==> src/rtl/spi_master_arbiter.sv <==
// rtl/spi_master_arbiter.sv - two-requester round-robin SPI master, 8-bit LSB-first full-duplex frames
module spi_master_arbiter #(
   parameter int CLK_DIV = 2
) (
   input  logic       clk,
   input  logic       rst,
   input  logic [1:0] req,
   input  logic [7:0] wdata0,
   input  logic [7:0] wdata1,
   output logic [7:0] rdata,
   output logic [1:0] done,
   output logic       gnt_id,
   output logic       busy,
   output logic       scl,
   output logic       cs,
   output logic       mosi,
   input  logic       miso
);
   localparam int PW = (CLK_DIV > 1) ? $clog2(CLK_DIV) : 1;

   typedef enum logic [2:0] {IDLE, SETUP, HIGH, LOW, HOLD, GAP} state_t;

   state_t        state;
   state_t        state_nxt;
   logic [PW-1:0] phase;
   logic          phase_end;
   logic          grant;
   logic          winner;
   logic          last_gnt;
   logic [7:0]    tx;
   logic [7:0]    rx;
   logic [2:0]    bit_idx;

   assign phase_end = (phase == PW'(CLK_DIV - 1));
   // The last GAP cycle is also a grant slot, giving an 18 half-period frame cadence
   assign grant  = (|req) && ((state == IDLE) || ((state == GAP) && phase_end));
   assign winner = (req == 2'b11) ? ~last_gnt : req[1];

   always_ff @(posedge clk or negedge rst) begin
      if (!rst) begin
         state    <= IDLE;
         phase    <= '0;
         tx       <= '0;
         rx       <= '0;
         bit_idx  <= '0;
         mosi     <= 1'b0;
         rdata    <= '0;
         done     <= '0;
         gnt_id   <= 1'b0;
         last_gnt <= 1'b1;
      end else begin
         state <= state_nxt;
         done  <= '0;
         if ((state == IDLE) || phase_end) begin
            phase <= '0;
         end else begin
            phase <= phase + PW'(1);
         end
         if (grant) begin
            tx      <= winner ? wdata1 : wdata0;
            mosi    <= winner ? wdata1[0] : wdata0[0];
            gnt_id  <= winner;
            bit_idx <= '0;
         end
         if ((state == HIGH) && phase_end) begin
            rx[bit_idx] <= miso;
            if (bit_idx != 3'd7) begin
               bit_idx <= bit_idx + 3'd1;
               mosi    <= tx[bit_idx + 3'd1];
            end
         end
         if ((state == HOLD) && phase_end) begin
            rdata        <= rx;
            done[gnt_id] <= 1'b1;
            last_gnt     <= gnt_id;
         end
      end
   end

   always_comb begin
      state_nxt = state;
      case (state)
         IDLE:    if (|req) state_nxt = SETUP;
         SETUP:   if (phase_end) state_nxt = HIGH;
         HIGH:    if (phase_end) state_nxt = (bit_idx == 3'd7) ? HOLD : LOW;
         LOW:     if (phase_end) state_nxt = HIGH;
         HOLD:    if (phase_end) state_nxt = GAP;
         GAP:     if (phase_end) state_nxt = (|req) ? SETUP : IDLE;
         default: state_nxt = IDLE;
      endcase
   end

   always_comb begin
      cs   = 1'b1;
      scl  = 1'b0;
      busy = 1'b1;
      case (state)
         IDLE:              busy = 1'b0;
         SETUP, LOW, HOLD:  cs = 1'b0;
         HIGH: begin
            cs  = 1'b0;
            scl = 1'b1;
         end
         GAP:               busy = 1'b1;
         default:           busy = 1'b0;
      endcase
   end
endmodule

==> config.mk <==
export PLATFORM = ihp-sg13g2
export DESIGN_NAME = spi_master_arbiter
export DESIGN_NICKNAME = d
export VERILOG_FILES = /design/src/rtl/spi_master_arbiter.sv
export SDC_FILE = /design/constraint.sdc
export NUM_CORES = 1
export LEC_CHECK = 0
export ABC_AREA = 1
export BUFFER_PORTS_ARGS = -buffer_cell sg13g2_buf_2
export CAP_MARGIN = 40
export CORE_UTILIZATION = 45
export CTS_CLUSTER_SIZE = 6
export DETAILED_ROUTE_END_ITERATION = 16
export GPL_TIMING_DRIVEN = 0
export PLACE_DENSITY = 0.68
export REMOVE_ABC_BUFFERS = 1
export SLEW_MARGIN = 30
export SYNTH_ARGS = -nofsm -noshare
export SYNTH_HDL_FRONTEND = slang
export SYNTH_SLANG_ARGS = --single-unit
==> constraint.sdc <==
create_clock -name clk -period 1.7 [get_ports clk]
set_clock_uncertainty 0.05 [all_clocks]
set_input_delay 0.255 -clock clk [delete_from_list [all_inputs] [get_ports clk]]
set_output_delay 0.255 -clock clk [all_outputs]
set_load 0.1 [all_outputs]
==> metrics.txt, run 1 <==
status complete, no violations; fin area between 0.003 and 0.004 mm^2; multi-input gate area in the final layout about 0.0013 mm^2; worst reg-to-reg path cell count 9; Hold Slack 212 ps; Placement Cell Area 0.00353 mm^2; global placement routability congestion 0.501; I/O pin count 36; setup_tns 0 ps; global-route usage over all layers ~5.5%; signal arrival time at the worst endpoint about 1100 ps; number of buffers inserted during clock tree synthesis 9; critical path peak fanout 8; sequential fraction of the synthesis area 55.3%; library cells used by synthesis 24; clock slew at reported path FFs about 40 ps; number of antenna violations at the first check in global routing 0; required arrival time at the worst endpoint 1390 ps; Taps Inserted 0; insertion delay of the later-clocked pin in the worst-skew pair 220 ps; hold path startpoint wdata0[4]; final layout net count 267; library cell contributing the largest single delay on the critical path buf_2; final-layout fill cell count 380; antenna cell count 0; # resized after CTS 0; synthesized netlist cell count 193; CP Launch Point state[2]$_DFFE_PN0P_; routed wire length approximately 5300 um; htree depth 3; TritonCTS clock tree built; core occupancy in the finished layout 55.5%; Worst Path Class, Setup register to primary output; power density over the cells 936 mW/mm^2; Slew headroom between 90 and 100%; final hold violation count 0; Finished Layout Cells 248; placed cell count between 200 and 250; number of max-slew violations in the final report 0; DRC violations left 0; effective utilization at floorplan ~48%; mux cell area share after synthesis just over 5%; number of setup violations in the final report 0; Initial DRT Pass Iterations 4; combined area of all synthesized cells 0.00319 mm^2; post-detailed-placement half-perimeter wirelength 4170 um; static leakage slightly above 200 nW; largest stage delay on the critical path 220 ps; slack of the worst reg-to-reg path 370 ps; hold-fix buffers at CTS 0; total of warnings raised by yosys 1; Maximum Capacitance Violations 0; most common cell after layout, fill and taps aside nand2_1; parity-gate share of the synthesized area counting xor and xnor cells 0.455%; wire length per cell after detailed routing roughly 21 um; unrepaired setup endpoints after global routing no; number of buffers inserted to repair setup after CTS 0; critical register-to-register path startpoint state[2]$_DFFE_PN0P_; pre-CTS WS 396 ps; area share of and/or/nand/nor cells after synthesis 22.3%; Startpoint Class register; y dimension of the die 119 um; Hold Path Depth 3; destination of the worst register-to-register timing path mosi$_DFF_PN0_; Final Cycle Share 81.4%; largest net degree at the start of global routing 9; die outline width 119 um; sum of overflow across all layers after global routing 0; via count normalized by instance count 5.50; pins over their fanout limit 0; peak ir drop on the vdd network 7.51 mV; fraction of the mapped netlist area in compound gates 11.6%; detailed-route via count 1,363; total power consumption of the routed design between 3 and 4 mW; Tightest Hold Check Type input port to register; area of the die 0.0142 mm^2; first-pass GRT wire length 8570 um; cell row count 21; proportion of layout cells with a drive suffix above 1 22.6%; core area 0.00663 mm^2; list of cells traversed by the critical path buf_1, inv_1, o21ai_1, nand3_1, buf_2; most frequent cells in the layout nand2_1, dfrbpq_1, buf_2, o21ai_1, inv_1; first-iteration detailed-routing DRC count 59; Bufs on Longest Clock Path 2; vias in the first global route 1,434; number of sinks on the clock net 36; largest family of logic cells by synthesized area simple AND/OR/NAND/NOR gates; shortest clock period the worst path allows after layout 1380 ps; terminating pin of the worst hold path tx[4]$_DFFE_PN0P_; root buf cell buf_4; Yosys reg bits 36; critical path capture point type primary output; PortBufs 35; remaining antenna violation count 0; final setup slack of the worst path 316 ps; Avg Inst Size Synth approximately 17 um^2; Max Freq 723 MHz; area of all sequential standard cells approximately 0.0018 mm^2; synthesis-to-finish area growth 15.3%; slew at the pin closest to its max-slew limit between 200 and 250 ps
-- cell families (layout without fill, tap and decap cells) --
group,count (synthesis),count (layout)
flops,36,36
compound gates,39,39
xor+xnor,1,1
simple gates,86,86
buf+inv,22,77
mux,9,9
-- cell type report --
class	instances	area share [%]
clock buffer	9	3.55
clock inverter	4	0.592
inverter	17	2.66
multi-input combinational	135	34.2
sequential	36	48.0
timing repair buffer	47	11.0
-- layer usage --
metal   track usage (%)  wire length, um
Metal5                0                0
Metal4                0               54
Metal3             8.77             2430
Metal2             13.7             2820
-- worst max-delay path: cells and delay by family, from the launching register on --
kind                   cells  cell delay [ps]
flip-flops                 1              180
buffers and inverters      3              490
AND/OR/NAND/NOR            1              110
AO/OA/AOI/OAI              1               70
-- synth_stat cells (all sizes together) --
cell	count	area share (%)
a21oi	7	2.3
a22oi	3	1.0
and2	1	0.28
buf	5	2.2
dfrbpq	36	55
inv	17	3.1
mux2	9	5.1
nand2	45	11
nand2b	9	2.7
nand3	10	2.8
nand3b	1	0.40
nor2	16	4.0
nor2b	3	0.85
nor3	1	0.51
o21ai	29	8.2
xnor2	1	0.46
-- sequential cells by signal, indices dropped and copies added (netlist names), 2 cells and up --
register / flops
bit_idx: 3
rdata: 8
tx: 8
state: 3
done: 2
rx: 8
-- worst max-delay path by stage --
stage                                 to  slack, ps  cells past startpoint
finish                              busy        320                      5
global route                        busy        230                      5
CTS                                 busy        300                      5
detailed placement        mosi$_DFF_PN0_        400                      9
global placement          mosi$_DFF_PN0_        210                      8
floorplan           state[1]$_DFFE_PN0P_        120                      7
-- power breakdown --
group / switching [mW] / total (mW) / internal, mW
clock network: 0.189 / 0.390 / 0.201
registers: 0.150 / 1.78 / 1.63
logic: 0.913 / 1.27 / 0.357
Power figures use the tool's default switching activity.
==> run 2: changes to the inputs <==
==> constraint.sdc (replaced) <==
create_clock -name clk -period 1.3 [get_ports clk]
set_clock_uncertainty 0.05 [all_clocks]
set_input_delay 0.195 -clock clk [delete_from_list [all_inputs] [get_ports clk]]
set_output_delay 0.195 -clock clk [all_outputs]
set_load 0.1 [all_outputs]
==> metrics.txt, run 2 (synthesized netlist as in run 1, its figures left out) <==
Hold Path Depth 3; hold-fix buffers at CTS 0; largest net degree at the start of global routing 9; number of max-slew violations in the final report 0; Placement Cell Area 0.00353 mm^2; Initial DRT Pass Iterations 4; list of cells traversed by the critical path buf_2, inv_1, o21ai_1, nand3_1, buf_4; number of setup violations in the final report 0; number of sinks on the clock net 36; routed wire length 5320 um; global placement routability congestion 0.501; global-route usage over all layers between 5 and 6%; fin area 0.00371 mm^2; Startpoint Class register; slew at the pin closest to its max-slew limit 239 ps; I/O pin count 36; vias in the first global route 1,436; first-iteration detailed-routing DRC count between 70 and 80; critical path peak fanout 8; clock slew at reported path FFs 40 ps; unrepaired setup endpoints after global routing no; power density over the cells 1220 mW/mm^2; effective utilization at floorplan 48.1%; remaining antenna violation count 0; destination of the worst register-to-register timing path tx[7]$_DFFE_PN0P_; final hold violation count 0; Worst Path Class, Setup register to primary output; Slew headroom 90.5%; cell row count 21; worst reg-to-reg path cell count 7; core occupancy in the finished layout 56.0%; placed cell count 235; insertion delay of the later-clocked pin in the worst-skew pair 220 ps; hold path startpoint wdata0[4]; number of buffers inserted during clock tree synthesis 9; die outline width 119 um; proportion of layout cells with a drive suffix above 1 23.1%; most common cell after layout, fill and taps aside nand2_1; Taps Inserted 0; pins over their fanout limit 0; antenna cell count 0; slack of the worst reg-to-reg path approximately 110 ps; Maximum Capacitance Violations 0; largest stage delay on the critical path 180 ps; critical register-to-register path startpoint state[0]$_DFFE_PN0P_; post-detailed-placement half-perimeter wirelength 4170 um; static leakage 201 nW; area of the die 0.0142 mm^2; peak ir drop on the vdd network 16.8 mV; signal arrival time at the worst endpoint 960 ps; final layout net count 270; sum of overflow across all layers after global routing 0; library cell contributing the largest single delay on the critical path dfrbpq_1; Finished Layout Cells 251; PortBufs 35; core area about 0.0066 mm^2; TritonCTS clock tree built; synthesis-to-finish area growth 16.4%; leading registers by flop count rdata: 8 flops, rx: 8 flops, tx: 8 flops; Bufs on Longest Clock Path 2; Tightest Hold Check Type input port to register; setup_tns 0 ps; via count normalized by instance count about 5.5; wire length per cell after detailed routing 21.2 um; shortest clock period the worst path allows after layout 1200 ps; total power consumption of the routed design 4.53 mW; detailed-route via count 1,378; DRC violations left 0; root buf cell buf_4; number of antenna violations at the first check in global routing 0; required arrival time at the worst endpoint 1050 ps; y dimension of the die 119 um; first-pass GRT wire length 8580 um; status complete, no violations; htree depth 3; terminating pin of the worst hold path tx[4]$_DFFE_PN0P_; critical path capture point type primary output; most frequent cells in the layout nand2_1, dfrbpq_1, buf_2, o21ai_1, inv_1; Final Cycle Share 92.6%; Max Freq ~830 MHz
==> run 2: per-layer routing <==
layer   vias to the layer above  track usage, %  routed length [um]
Metal4                        0               0                  47
Metal5                        -               0                   0
Metal1                      772               -                   -
Metal3                       10            8.79                2450
Metal2                      596            13.7                2820
==> run 2: worst max path at each step <==
stage | from | endpoint | slack [ps] | depth (start not counted)
CTS | state[2]$_DFFE_PN0P_ | busy | 4 | 5
global route | state[2]$_DFFE_PN0P_ | busy | 10 | 5
global placement | state[0]$_DFFE_PN0P_ | mosi$_DFF_PN0_ | -190 | 8
floorplan | state[2]$_DFFE_PN0P_ | state[1]$_DFFE_PN0P_ | -280 | 7
detailed placement | state[2]$_DFFE_PN0P_ | mosi$_DFF_PN0_ | -4 | 9
finish | state[2]$_DFFE_PN0P_ | busy | 100 | 5
==> run 2: cell type report <==
class                      count  area [um^2]
fill                         378         2920
clock inverter                 4         21.8
sequential                    36         1760
clock buffer                   9          131
multi-input combinational    135         1260
inverter                      17         98.0
timing repair buffer          50          441
==> run 2: metrics by stage <==
step,setup slack [ps],hold slack (ps)
2_1_floorplan,-284,218
3_3_place_gp,-186,225
3_5_place_dp,-3.85,232
4_1_cts,4.21,143
5_1_grt,12.6,136
6_report,95.8,152
==> run 2: power by group <==
group	total, mW	switching [mW]	internal, mW
clock network	0.506	0.244	0.262
logic	1.69	1.20	0.493
registers	2.33	0.196	2.13
==> run 2: timing repair <==
item	in CTS	in global routing
setup buffers	0	3
pin swaps	0	1
resized for setup	3	1
endpoints found under the setup margin	3	12
==> run 2: worst max-delay path, delay by kind of cell, from the launching register on <==
kind	cells	cell delay [ps]
buffers and inverters	3	380
DFF	1	180
and+or+nand+nor	1	120
AOI/OAI and AO/OA	1	60
